`config.mk`:
```
export PLATFORM = ihp-sg13g2
export DESIGN_NAME = vga_fb_arbiter
export DESIGN_NICKNAME = d
export VERILOG_FILES = /design/src/rtl/vga_pkg.sv /design/src/rtl/vga_fb_clear_seq.sv /design/src/rtl/vga_fb_arbiter.sv
export SDC_FILE = /design/constraint.sdc
export NUM_CORES = 1
export LEC_CHECK = 0
export BUFFER_PORTS_ARGS = -buffer_cell sg13g2_buf_2
export CORE_ASPECT_RATIO = 1.4
export CORE_MARGIN = 20
export CORE_UTILIZATION = 45
export DETAILED_ROUTE_END_ITERATION = 7
export PLACE_DENSITY = 0.74
export SETUP_SLACK_MARGIN = 0.05
export SYNTH_ARGS = -nofsm -noshare
export SYNTH_HDL_FRONTEND = slang
export SYNTH_HIERARCHICAL = 1
export SYNTH_SLANG_ARGS = --single-unit
```
`constraint.sdc`:
```
create_clock -name clk -period 4.4 [get_ports clk]
set_clock_uncertainty 0.1 [all_clocks]
set_input_delay 1.32 -clock clk [delete_from_list [all_inputs] [get_ports clk]]
set_output_delay 1.32 -clock clk [all_outputs]
set_load 0.01 [all_outputs]
```
`src/rtl/vga_pkg.sv`:
```
// Shared VGA/framebuffer definitions: display geometry, framebuffer sizing,
// pixel index type and the frame-clear sequencer states.
package vga_pkg;

  localparam int H_ACTIVE = 800;
  localparam int V_ACTIVE = 480;
  localparam int FB_DEPTH = H_ACTIVE * V_ACTIVE;
  localparam int ADDR_W   = 19;
  localparam int DATA_W   = 4;

  typedef logic [DATA_W-1:0] pix_idx_t;

  localparam pix_idx_t TRANSPARENT_IDX = pix_idx_t'(15);

  typedef enum logic [1:0] {
    IDLE,
    CLEAR,
    DONE
  } fb_clr_state_t;

endpackage

```
`src/rtl/vga_fb_clear_seq.sv`:
```
// Frame-clear sequencer: walks every framebuffer word once with a latched fill
// value, stepping only in cycles where the arbiter grants it the RAM.
module vga_fb_clear_seq #(
  parameter int ADDR_W   = vga_pkg::ADDR_W,
  parameter int DATA_W   = vga_pkg::DATA_W,
  parameter int FB_DEPTH = vga_pkg::FB_DEPTH
) (
  input  logic              clk,
  input  logic              rst,
  input  logic              start,
  input  logic [DATA_W-1:0] index,
  input  logic              advance,
  output logic              req,
  output logic [ADDR_W-1:0] addr,
  output logic [DATA_W-1:0] data,
  output logic              idle,
  output logic              busy,
  output logic              done
);
  import vga_pkg::*;

  localparam logic [ADDR_W-1:0] LAST_ADDR = ADDR_W'(FB_DEPTH - 1);

  fb_clr_state_t     state;
  fb_clr_state_t     state_next;
  logic [ADDR_W-1:0] count;
  logic [DATA_W-1:0] fill;

  always_ff @(posedge clk or posedge rst) begin
    if (rst) state <= IDLE;
    else     state <= state_next;
  end

  always_comb begin
    state_next = state;
    req        = 1'b0;
    idle       = 1'b0;
    busy       = 1'b0;
    done       = 1'b0;
    case (state)
      IDLE: begin
        idle = 1'b1;
        if (start) state_next = CLEAR;
      end
      CLEAR: begin
        req  = 1'b1;
        busy = 1'b1;
        if (advance && count == LAST_ADDR) state_next = DONE;
      end
      DONE: begin
        done       = 1'b1;
        state_next = IDLE;
      end
      default: state_next = IDLE;
    endcase
  end

  // Fill value is only captured on a start seen in IDLE, so a repeated start
  // mid-clear can neither restart the walk nor change the colour.
  always_ff @(posedge clk or posedge rst) begin
    if (rst) begin
      count <= '0;
      fill  <= '0;
    end else if (state == IDLE && start) begin
      count <= '0;
      fill  <= index;
    end else if (state == CLEAR && advance && count != LAST_ADDR) begin
      count <= count + 1'b1;
    end
  end

  assign addr = count;
  assign data = fill;

endmodule

```
`src/rtl/vga_fb_arbiter.sv`:
```
// Single-port framebuffer arbiter: display reads always win, then the frame
// clear, then renderer writes; display read data returns two cycles later.
module vga_fb_arbiter #(
  parameter int ADDR_W   = vga_pkg::ADDR_W,
  parameter int DATA_W   = vga_pkg::DATA_W,
  parameter int FB_DEPTH = vga_pkg::FB_DEPTH
) (
  input  logic              clk,
  input  logic              rst,
  input  logic              disp_req,
  input  logic [ADDR_W-1:0] disp_addr,
  output logic [DATA_W-1:0] disp_data,
  output logic              disp_valid,
  input  logic              wr_valid,
  output logic              wr_ready,
  input  logic [ADDR_W-1:0] wr_addr,
  input  logic [DATA_W-1:0] wr_data,
  output logic              wr_drop,
  input  logic              clear_start,
  input  logic [DATA_W-1:0] clear_index,
  output logic              clear_busy,
  output logic              clear_done,
  output logic [ADDR_W-1:0] ram_addr,
  output logic              ram_we,
  output logic [DATA_W-1:0] ram_wdata,
  input  logic [DATA_W-1:0] ram_rdata
);
  import vga_pkg::*;

  localparam logic [ADDR_W-1:0] DEPTH_A = ADDR_W'(FB_DEPTH);

  logic              clr_req;
  logic              clr_idle;
  logic              clr_advance;
  logic [ADDR_W-1:0] clr_addr;
  logic [DATA_W-1:0] clr_data;
  logic              wr_fire;
  logic              wr_in_range;
  logic              disp_pend;

  vga_fb_clear_seq #(
    .ADDR_W  (ADDR_W),
    .DATA_W  (DATA_W),
    .FB_DEPTH(FB_DEPTH)
  ) u_clear_seq (
    .clk    (clk),
    .rst    (rst),
    .start  (clear_start),
    .index  (clear_index),
    .advance(clr_advance),
    .req    (clr_req),
    .addr   (clr_addr),
    .data   (clr_data),
    .idle   (clr_idle),
    .busy   (clear_busy),
    .done   (clear_done)
  );

  // Renderer is only served when neither the display nor the clear owns the RAM.
  assign wr_ready    = !disp_req && clr_idle;
  assign wr_fire     = wr_valid && wr_ready;
  assign wr_in_range = wr_addr < DEPTH_A;
  assign clr_advance = clr_req && !disp_req;

  always_comb begin
    ram_addr  = '0;
    ram_we    = 1'b0;
    ram_wdata = '0;
    if (!rst) begin
      if (disp_req) begin
        ram_addr = disp_addr;
      end else if (clr_req) begin
        ram_addr  = clr_addr;
        ram_we    = 1'b1;
        ram_wdata = clr_data;
      end else if (wr_fire && wr_in_range) begin
        ram_addr  = wr_addr;
        ram_we    = 1'b1;
        ram_wdata = wr_data;
      end
    end
  end

  // Stage 1 tracks the RAM's own read latency, stage 2 registers the data out.
  always_ff @(posedge clk or posedge rst) begin
    if (rst) begin
      disp_pend  <= 1'b0;
      disp_valid <= 1'b0;
      disp_data  <= '0;
      wr_drop    <= 1'b0;
    end else begin
      disp_pend  <= disp_req;
      disp_valid <= disp_pend;
      if (disp_pend) disp_data <= ram_rdata;
      wr_drop    <= wr_fire && !wr_in_range;
    end
  end

endmodule
```
======== After elaboration in Yosys (flattened, before gate mapping) ========
Cells that the tools add are included.
cells by class
  add/subtract/negate cells ............... 1
  $mul .................................... 0
  div/mod/pow operators ................... 0
  $lt $le $gt $ge ......................... 1
  equality and inequality tests ........... 6
  shift-type cells ........................ 0
  mux-type cells .......................... 20
  bitwise operators ....................... 0
  reduce and logical (&&, ||, !) cells .... 14
operators by type and width
  kind                                                    count
  two-way mux 19 bit                                      6
  adder 19 x 1 -> 19 bit (second input constant)          1
  equality test 19 bit (second input constant)            1
  < comparator 19 bit (second input constant)             1
  inequality test 19 bit (second input constant)          1
  two-way mux 4 bit                                       4
  logical AND 1 bit                                       9
  two-way mux 1 bit                                       7
  two-way mux 2 bit                                       2
  case mux 2 bit (2 select lines)                         1
  equality test 2 x 1 -> 1 bit (second input constant)    1
  equality test 2 bit (second input constant)             1
  logical NOT 1 bit                                       2
  logical NOT 2 bit                                       1
  inequality test 2 x 1 -> 1 bit (second input constant)  1
  inequality test 2 bit (second input constant)           1
  AND reduction 2 bit                                     1
  nonzero test 2 bit                                      1
storage, ports and cells
  bits in registers ....................... 32
  bits in latches ......................... 0
  RAM bits ................................ 0
  bits in read-only memories .............. 0
  input port bits ......................... 55
  output and inout port bits .............. 33
  logic and storage cells ................. 49
  memories ................................ 0

======== Logic depth before layout (Yosys ltp) ========
Gate-level depths: netlist (run 1).
  depth after elaboration ................. 9
  mapped depth ............................ 11
  gate-level depth less buffers ........... 7

======== Hierarchy ========
Netlist (run 1), hierarchy kept.
by module, submodules not included
  module            times used  cells an instance  area each (sq um)  seq. area each (sq um)
  vga_fb_clear_seq  1           141                2431.3             1224.7
  vga_fb_arbiter    1           176                2059.3             342.9

======== Worst setup path before layout (run 1) ========
OpenSTA, ideal clock, no wires.
  path kind ............................... input-to-output
  start point ............................. input port disp_req
  end point ............................... output port ram_addr[0]
  arrival ................................. 1940 ps
  data required time ...................... 2980 ps
  slack ................................... 1040 ps
  stages on the path ...................... 6
  buffers on the path ..................... 3
  cell sequence ........................... buf_4 -> or2_1 -> buf_2 -> buf_2 -> or3_1 -> o21ai_1
on the way
  cells in the longest elaborated chain, start to end .. 8
ends and longest elaborated chain
  what                  line                  source
  from (decl)           vga_fb_arbiter.sv:10  input logic disp_req,
  logical NOT 1 bit     vga_fb_arbiter.sv:60  assign wr_ready = !disp_req && clr_idle;
  logical AND 1 bit     vga_fb_arbiter.sv:60
  logical AND 1 bit     vga_fb_arbiter.sv:61  assign wr_fire = wr_valid && wr_ready;
  logical AND 1 bit     vga_fb_arbiter.sv:76  end else if (wr_fire && wr_in_range) begin
  two-way mux 19 bit    vga_fb_arbiter.sv:76
  two-way mux 19 bit    vga_fb_arbiter.sv:72  end else if (clr_req) begin
  two-way mux 19 bit *  vga_fb_arbiter.sv:70  if (disp_req) begin
  two-way mux 19 bit *  vga_fb_arbiter.sv:69  if (!rst) begin
  to (decl)             vga_fb_arbiter.sv:23  output logic [ADDR_W-1:0] ram_addr,
Mark *: on every way between the ends. The rest lies on a longest branch, timed or not.

======== Worst setup path after layout (run 1) ========
  start point ............................. input port wr_addr[14]
  end point ............................... output port ram_wdata[1]
on the way
  cells in the longest elaborated chain, start to end .. 6
ends and longest elaborated chain
  what                 line                  source
  from (decl)          vga_fb_arbiter.sv:16  input logic [ADDR_W-1:0] wr_addr,
  < comparator 19 bit  vga_fb_arbiter.sv:62  assign wr_in_range = wr_addr < DEPTH_A;
  logical AND 1 bit    vga_fb_arbiter.sv:76
  two-way mux 4 bit    vga_fb_arbiter.sv:76
  two-way mux 4 bit    vga_fb_arbiter.sv:72
  two-way mux 4 bit    vga_fb_arbiter.sv:70
  two-way mux 4 bit    vga_fb_arbiter.sv:69
  to (decl)            vga_fb_arbiter.sv:25  output logic [DATA_W-1:0] ram_wdata,
No other way between the ends.

==> results of run 1 <==
-- cell usage in the layout, fill, tap and decap left out, types with 2 or more instances in the layout --
| master | count |
|---|---|
| a21o_1 | 19 |
| a21oi_1 | 14 |
| a221oi_1 | 4 |
| a22oi_1 | 2 |
| and2_1 | 8 |
| and4_1 | 4 |
| buf_1 | 32 |
| buf_2 | 87 |
| buf_4 | 9 |
| dfrbpq_1 | 32 |
| inv_1 | 34 |
| mux2_1 | 16 |
| nand2_1 | 24 |
| nand3_1 | 12 |
| nand3b_1 | 21 |
| nand4_1 | 4 |
| nor2_1 | 17 |
| nor2b_1 | 5 |
| nor3_1 | 10 |
| nor4_2 | 3 |
| o21ai_1 | 30 |
| or2_1 | 3 |
| or3_1 | 23 |
| or4_1 | 2 |
-- per-layer routing --
layer	track usage [%]	vias up
Metal2	21.43	1136
Metal5	0	-
Metal4	0.1476	2
Metal3	10.53	62
Metal1	-	1331
-- critical path, delay by kind of cell --
family	cells	cell delay [ns]
AO/OA/AOI/OAI	2	0.63
AND/OR/NAND/NOR	1	0.12
buffers and inverters	3	0.44
-- metrics by stage --
step,cell area [µm²],hold WS (ns)
2_1_floorplan,4491,0.1507
3_3_place_gp,5245,0.1746
3_5_place_dp,5245,0.1812
4_1_cts,5376,0.1858
5_1_grt,5376,0.1933
6_report,5376,0.1824
-- kinds of logic (layout without fill, tap and decap cells) --
| logic type | after synthesis | in the layout | synth area share [%] |
|---|---|---|---|
| AO/OA/AOI/OAI | 69 | 69 | 16.04 |
| multiplexers | 16 | 16 | 6.465 |
| AND/OR/NAND/NOR | 141 | 141 | 32.53 |
| buffers and inverters | 59 | 162 | 10.06 |
| flip-flops | 32 | 32 | 34.91 |
-- state kept, by name (all words and copies together) (netlist names) --
register and cells:
disp_valid 1, u_clear_seq/data 4, wr_drop 1, disp_data 4
u_clear_seq/state 2, u_clear_seq/addr 19, disp_pend 1
-- area by class of cell --
| cell class | instances | area share [%] |
|---|---|---|
| sequential | 32 | 29.16 |
| clock buffer | 9 | 2.430 |
| multi-input combinational | 226 | 45.97 |
| inverter | 34 | 3.442 |
| timing repair buffer | 119 | 19.00 |
-- where the power goes --
group          total (mW)  internal [mW]  switching [mW]
clock               0.143         0.0746          0.0684
sequential          0.462          0.443          0.0196
combinational       0.136         0.0649          0.0709
-- worst min path at each step --
stage                    from    endpoint  slack, ns  depth (start not counted)
finish              disp_pend  disp_valid       0.18                          0
global placement    disp_pend  disp_valid       0.17                          0
floorplan           disp_pend  disp_valid       0.15                          0
detailed placement  disp_pend  disp_valid       0.18                          0
global route        disp_pend  disp_valid       0.19                          0
CTS                 disp_pend  disp_valid       0.19                          0
==> impl_metrics.tcl, run 1 <==
set metrics [dict create \
    vias 2531 \
    fill_cells 562 \
    tightest_slew_ns 0.5672 \
    ant_nets 0 \
    grt-ovfl-total 0 \
    cts_num_sinks 32 \
    final_net_count 477 \
    layout-drive-gt1-share_pct 24.05 \
    core_um2 9526 \
    synth.area.top_cells "dfrbpq_1 35%, or3_1 6.5%, mux2_1 6.5%" \
    syn_to_final_growth_pct 19.72 \
    start_util_pct 47.14 \
    synthFlopType "dfrbpq_1" \
    fmax_mhz 254.1 \
    syn_avg_cell_area_um2 14.17 \
    wirelength_um 10730 \
    vdd_drop_max_uv 1989 \
    post-place-ws_ns 0.4845 \
    yosys_register_bits 32 \
    cp_max_fo 8 \
    yosysMostFrequentCell "inv_1" \
    multiInputGateArea_um2 2471 \
    cts_root_buffer "buf_4" \
    cp.required_ns 2.98 \
    detail_route.wl_per_cell_um 25.54 \
    die_area_um2 19680 \
    n_antenna_cell 0 \
    numCtsBuffers 9 \
    synth_area_um2 4491 \
    r2r_cells 8 \
    p_total_uw 741.2 \
    cts_setup_buffers 0 \
    firstDrtPassIters 4 \
    synth_top_area_share_pct 34.91 \
    place_inst 411 \
    final_cells 420 \
    end_kind "output pin" \
    synth.top_cells.by_count "34 x inv_1, 32 x dfrbpq_1, 30 x o21ai_1" \
    critPathMostFrequentCell "buf_2" \
    powerDensity_nw_per_um2 137.9 \
    grt_first_pass_wirelength_um 16570 \
    fin_tns_setup_ns 0 \
    drc 0 \
    outcome "completed" \
    crit_type "in -> out" \
    post_cts_resized 0 \
    cp_slowest_cell "a221oi_1" \
    ys_warn_count 4 \
    metal3_length_um 4301 \
    timing.final.ws_setup_ns 0.4644 \
    ys_types 30 \
    postSynthCellCount 317 \
    grt_pass1_vias 2567 \
    startpoint "wr_addr[14]" \
    wl_metal4_um 266 \
    place_congestion 0.5607 \
    r2r-start "u_clear_seq/state[0]" \
    leakage_nw 280.7 \
    holdCritPathClass "reg -> reg" \
    dr.max_layer_used "Metal5" \
    yosysSeqAreaShare_pct 34.91 \
    worstSkewPairLatency_ns 0.23 \
    start_kind "primary input" \
    r2r_setup_slack_ns 2.44 \
    hpwl_um 8872 \
    slew_headroom_pct 77.38 \
    clk_pin_slew_ns 0.04 \
    grt_usage_pct 7.621 \
    slowest_delay_ns 0.52 \
    metal2_length_um 6149 \
    drt_iter0_markers 142 \
    min_period_ns 3.936 \
    rows 30 \
    crit_chain "buf_2 -> nand3_1 -> a221oi_1 -> buf_1 -> o21ai_1 -> buf_2" \
    vias_per_cell 6.026 \
    yosysTopAreaCell "dfrbpq_1" \
    ios 88 \
    timing.final.hold_violations 0 \
    fin_util_pct 56.44 \
    holdBufCountCts 0 \
    endpoint "ram_wdata[1]" \
    drv_slew 0 \
    rsz0062_at_grt "no" \
    max_cap_violations 0 \
    setup_viol 0 \
    synth.net_count 372 \
    period_share_pct 89.45 \
    cts_buffer_depth 2 \
    r2r_end "u_clear_seq/addr[18]" \
    drv_fanout 0 \
    cp_data_arrival_time_ns 2.52 \
    grt_max_degree 9 \
    cts_tree "done" \
    n_tap_cell 0 \
    chipWidth_um 124.4 \
    regArea_um2 1568 \
    io_buffer_count 87 \
    antenna_found_initial 0 \
    h-tree-depth 3 \
    die_h_um 158.2 \
]
Note: power is estimated with default switching activity, not from simulation.
==> inputs of run 2 (changes only) <==
Settings changed: CORE_MARGIN 20 to unset.
==> run 2 against run 1 <==
Non-clock buffer count stayed put. Sequential power hardly changed. Highest routed layer unchanged. Combinational power hardly changed. Die area is 7.1% lower. Worst hold slack better by 0.0021 ns. Via count is 0.28% higher. Total power is 0.47% lower. Routed wire length is 3.3% lower. Largest power group unchanged. Count of clock-buffer cells in the layout stayed put. Sequential cell count stayed put.
==> impl_metrics.tcl, run 2 (synthesis results as in run 1) <==
set metrics [dict create \
    leakage_nw 277.2 \
    layout-drive-gt1-share_pct 24.29 \
    powerDensity_nw_per_um2 137.2 \
    regArea_um2 1568 \
    io_buffer_count 87 \
    drt_iter0_markers 145 \
    setup_viol 0 \
    place_inst 411 \
    outcome "completed" \
    cts_root_buffer "buf_4" \
    start_kind "primary input" \
    numCtsBuffers 9 \
    cp_data_arrival_time_ns 2.49 \
    grt-ovfl-total 0 \
    grt_first_pass_wirelength_um 16210 \
    place_congestion 0.4682 \
    start_util_pct 47.14 \
    grt_usage_pct 7.886 \
    drv_fanout 0 \
    vias_per_cell 6.043 \
    ios 88 \
    chipWidth_um 119.4 \
    largest_reg_flops 19 \
    max_cap_violations 0 \
    cts_setup_buffers 0 \
    detail_route.wl_per_cell_um 24.70 \
    rows 30 \
    holdCritPathClass "reg -> reg" \
    cts_num_sinks 32 \
    drc 0 \
    seqPwrFrac_pct 62.7 \
    slew_headroom_pct 76.18 \
    grt_pass1_vias 2508 \
    p_int_uw 582.2 \
    syn_to_final_growth_pct 19.76 \
    h-tree-depth 3 \
    vias 2538 \
    fin_tns_setup_ns 0 \
    final_net_count 477 \
    timing.final.hold_violations 0 \
    holdBufCountCts 0 \
    ant_nets 0 \
    swShare_pct 21.04 \
    p_switching_uw 155.2 \
    wirelength_um 10380 \
    n_antenna_cell 0 \
    min_period_ns 3.913 \
    end_kind "output pin" \
    layout_common_cells "88 x buf_2, 34 x inv_1, 32 x dfrbpq_1" \
    cp.required_ns 2.98 \
    rsz0062_at_grt "no" \
    crit_type "in -> out" \
    final_common_cell "buf_2" \
    clock_power_share_pct 19.1 \
    n_tap_cell 0 \
    period_share_pct 88.92 \
    p_comb_share_pct 18.3 \
    cts_buffer_depth 2 \
    multiInputGateArea_um2 2471 \
    cts_tree "done" \
    antenna_found_initial 0 \
    grt_max_degree 9 \
    clk_pin_slew_ns 0.04 \
    drv_slew 0 \
    die_h_um 153.2 \
    cp_max_fo 8 \
    core_um2 9526 \
    hpwl_um 8574 \
    tightest_slew_ns 0.5972 \
    fill_cells 582 \
    fmax_mhz 255.6 \
    worstSkewPairLatency_ns 0.22 \
    final_cells 420 \
    post_cts_resized 0 \
    firstDrtPassIters 4 \
    vdd_drop_max_uv 2725 \
    die_area_um2 18300 \
]
[run 2: final timing paths]
kind,from,to,slack [ns],cells after the start
max,wr_addr[14],ram_addr[0],0.49,6
min in group asynchronous,rst,disp_data[0],1.54,3
max in group asynchronous,rst,u_clear_seq/addr[13],1.95,7
max reg2reg,u_clear_seq/state[0],u_clear_seq/addr[15],2.57,7
min reg2reg,disp_pend,disp_valid,0.18,0
min,disp_pend,disp_valid,0.18,0
[run 2: power by group through the flow]
stage	logic, mW	clock network [mW]	registers [mW]
4_1_cts	0.136	0.141	0.463
6_report	0.135	0.141	0.462
5_1_grt	0.151	0.155	0.467
3_3_place_gp	0.132	0	0.466
2_1_floorplan	0.0860	0	0.461
3_5_place_dp	0.135	0	0.466
[run 2: routing by layer]
metal   GRT usage (%)  routed length [µm]  vias to the layer above
Metal1              -                   -                     1333
Metal2          21.53                5917                     1142
Metal3          10.91                4133                       61
Metal4         0.2773                 322                        2
Metal5              0                   1                        -
[run 2: area by class of cell]
cell class,count,area share (%)
repair buffers,119,19.03
flip-flops and latches,32,29.15
inverters,34,3.441
multi-input cells,226,45.95
clock buffers,9,2.429
[run 2: through the flow]
step	power, mW	cell area [µm²]	utilization (%)	hold slack [ns]	setup slack (ns)
4_1_cts	0.7397	5378	56.46	0.1842	0.5062
5_1_grt	0.7727	5378	56.46	0.2072	0.4000
3_3_place_gp	0.5979	5247	55.09	0.1709	0.5589
3_5_place_dp	0.6011	5247	55.09	0.1762	0.5044
6_report	0.7377	5378	56.46	0.1845	0.4874
2_1_floorplan	0.5474	4491	-	0.1507	1.040
[run 2: worst max-delay path: stages]
cell and delay, ns:
buf_2 0.06, nand3_1 0.12, a221oi_1 0.54, buf_2 0.26, o21ai_1 0.10, buf_2 0.10
==> inputs of run 3 (changes only) <==
Settings changed: PLACE_DENSITY 0.74 to 0.78, SYNTH_HIERARCHICAL 1 to unset.
==> run 3 against run 2 <==
Register-to-register slack improved by 0.35 ns. Cell count down 20%. Non-clock buffer count fell by 17. Die area shrank 17%. Sequential share of layout area up 6.0 points. Clock power is essentially flat. Count of clock-buffer cells in the layout unchanged. Combinational power is 18% lower. Sequential cell count did not move. Critical endpoint is now ram_wdata[3].
==> impl_metrics.tcl, run 3 <==
set metrics [dict create \
    ant_nets 0 \
    r2r_cells 5 \
    ys_types 28 \
    leakage_nw 215.7 \
    start_util_pct 46.32 \
    clk_pin_slew_ns 0.04 \
    post_cts_resized 0 \
    syn_avg_cell_area_um2 14.93 \
    synth.area.top_cells "dfrbpq_1 45%, o21ai_1 7.8%, a22oi_1 5.9%" \
    synth-simple-area-share_pct 24.10 \
    crit_chain "buf_2 -> nor3_1 -> nand3_1 -> nand2b_1 -> buf_1 -> buf_1 -> o21ai_1 -> buf_2" \
    hold_depth 0 \
    n_tap_cell 0 \
    vias_per_cell 5.846 \
    layout_common_cells "87 x buf_2, 32 x dfrbpq_1, 31 x inv_1" \
    ios 88 \
    die_h_um 139.3 \
    cp_data_arrival_time_ns 2.42 \
    yosysTopAreaCell "dfrbpq_1" \
    synth_mux_area_share_pct 5.193 \
    n_antenna_cell 0 \
    hpwl_um 7229 \
    synth.net_count 289 \
    min_period_ns 3.843 \
    synth_comb_area_leader "simple AND/OR/NAND/NOR gates" \
    yosys_register_bits 32 \
    fmax_mhz 260.2 \
    r2r_setup_slack_ns 2.92 \
    grt_first_pass_wirelength_um 12950 \
    max_cap_violations 0 \
    rsz0062_at_grt "no" \
    drc 0 \
    wirelength_um 8558 \
    synth_area_um2 3495 \
    holdCritPathClass "reg -> reg" \
    detail_route.wl_per_cell_um 25.32 \
    grt_pass1_vias 1911 \
    die_area_um2 15250 \
    synth_xor_area_share_pct 2.908 \
    cp_slowest_cell "nor3_1" \
    rows 27 \
    vdd_drop_max_uv 1077 \
    cp.required_ns 2.98 \
    tightest_slew_ns 0.3491 \
    grt_usage_pct 7.882 \
    place_congestion 0.5746 \
    synth.top_cells.by_count "32 x dfrbpq_1, 31 x inv_1, 30 x o21ai_1" \
    holdBufCountCts 0 \
    antenna_found_initial 0 \
    slew_headroom_pct 86.08 \
    synth_top_area_share_pct 44.87 \
    cts_root_buffer "buf_4" \
    numCtsBuffers 9 \
    powerDensity_nw_per_um2 159.9 \
    cts_tree "done" \
    layout-drive-gt1-share_pct 31.36 \
    final_common_cell "buf_2" \
    drt_iter0_markers 112 \
    end_kind "output pin" \
    io_buffer_count 87 \
    h-tree-depth 3 \
    drv_slew 0 \
    cp_max_fo 8 \
    final_net_count 395 \
    start_kind "primary input" \
    postSynthCellCount 234 \
    synth_compound_area_share_pct 16.44 \
    period_share_pct 87.35 \
    largest_reg_flops 19 \
    ys_warn_count 1 \
    core_um2 7544 \
    firstDrtPassIters 4 \
    slowest_delay_ns 0.17 \
    hold_slack_ns 0.1837 \
    timing.final.hold_violations 0 \
    vias 1976 \
    cts_buffer_depth 2 \
    crit_type "in -> out" \
    post-place-ws_ns 0.5562 \
    synthFlopType "dfrbpq_1" \
    timing.final.ws_setup_ns 0.5566 \
    cts_setup_buffers 0 \
    fin_tns_setup_ns 0 \
    worstSkewPairLatency_ns 0.22 \
    syn_to_final_growth_pct 27.78 \
    yosysSeqAreaShare_pct 44.87 \
    setup_viol 0 \
    chipWidth_um 109.5 \
    grt_max_degree 9 \
    yosysMostFrequentCell "dfrbpq_1" \
    outcome "completed" \
    cts_num_sinks 32 \
    grt-ovfl-total 0 \
    drv_fanout 0 \
]
## run 3: changes by cell type after synthesis, sizes merged, moves of 7 or more
cell and change:
a21o -19, nand2 -11, nand3b -21, buf -18, nor2 +7, a22oi +17, or3 -18
## run 3: layout make-up
cell class                 count  area [µm²]
clock buffer                   9       130.6
fill                         417        3079
inverter                      31       168.7
multi-input combinational    164        1700
sequential                    32        1568
timing repair buffer         102       898.1
## run 3: worst paths after layout
path                                     start              endpoint
setup / recovery                      disp_req          ram_wdata[3]
setup reg to reg           u_clear_seq.addr[1]  u_clear_seq.addr[10]
hold / removal                       disp_pend            disp_valid
hold reg to reg                      disp_pend            disp_valid
min in group asynchronous                  rst  u_clear_seq.state[0]
max in group asynchronous                  rst   u_clear_seq.addr[7]
## run 3: cell families (layout without fill, tap and decap cells)
kind of cell,after synthesis,after routing
compound gates,59,59
xor+xnor,7,7
buf+inv,38,142
flops,32,32
mux,10,10
simple gates,88,88
## run 3: routing by layer
layer	part of all wire, %	routed length (µm)	track usage (%)	up-vias
Metal5	0	0	0	-
Metal4	3.1	269	0	0
Metal3	40	3432	11.06	47
Metal2	57	4856	22.01	876
Metal1	-	-	-	1053
## run 3: where the power goes
group / internal, mW / switching (mW) / total [mW]
logic: 0.0544 / 0.0567 / 0.111
registers: 0.443 / 0.0206 / 0.463
clock network: 0.0745 / 0.0648 / 0.139
## run 3: stage by stage
step           power (mW)  area (µm²)  cells  util [%]
5_1_grt            0.7437        4465    338     59.19
3_3_place_gp       0.5754        4335    329     57.46
3_5_place_dp       0.5789        4335    329     57.46
2_1_floorplan      0.5241        3495    234         -
4_1_cts            0.7189        4465    338     59.19
6_report           0.7140        4465    338     59.19
## run 3: critical path, delay by kind of cell
kind            cells  cell delay [ns]
compound gates      1             0.12
buf+inv             4             0.52
simple gates        3             0.47
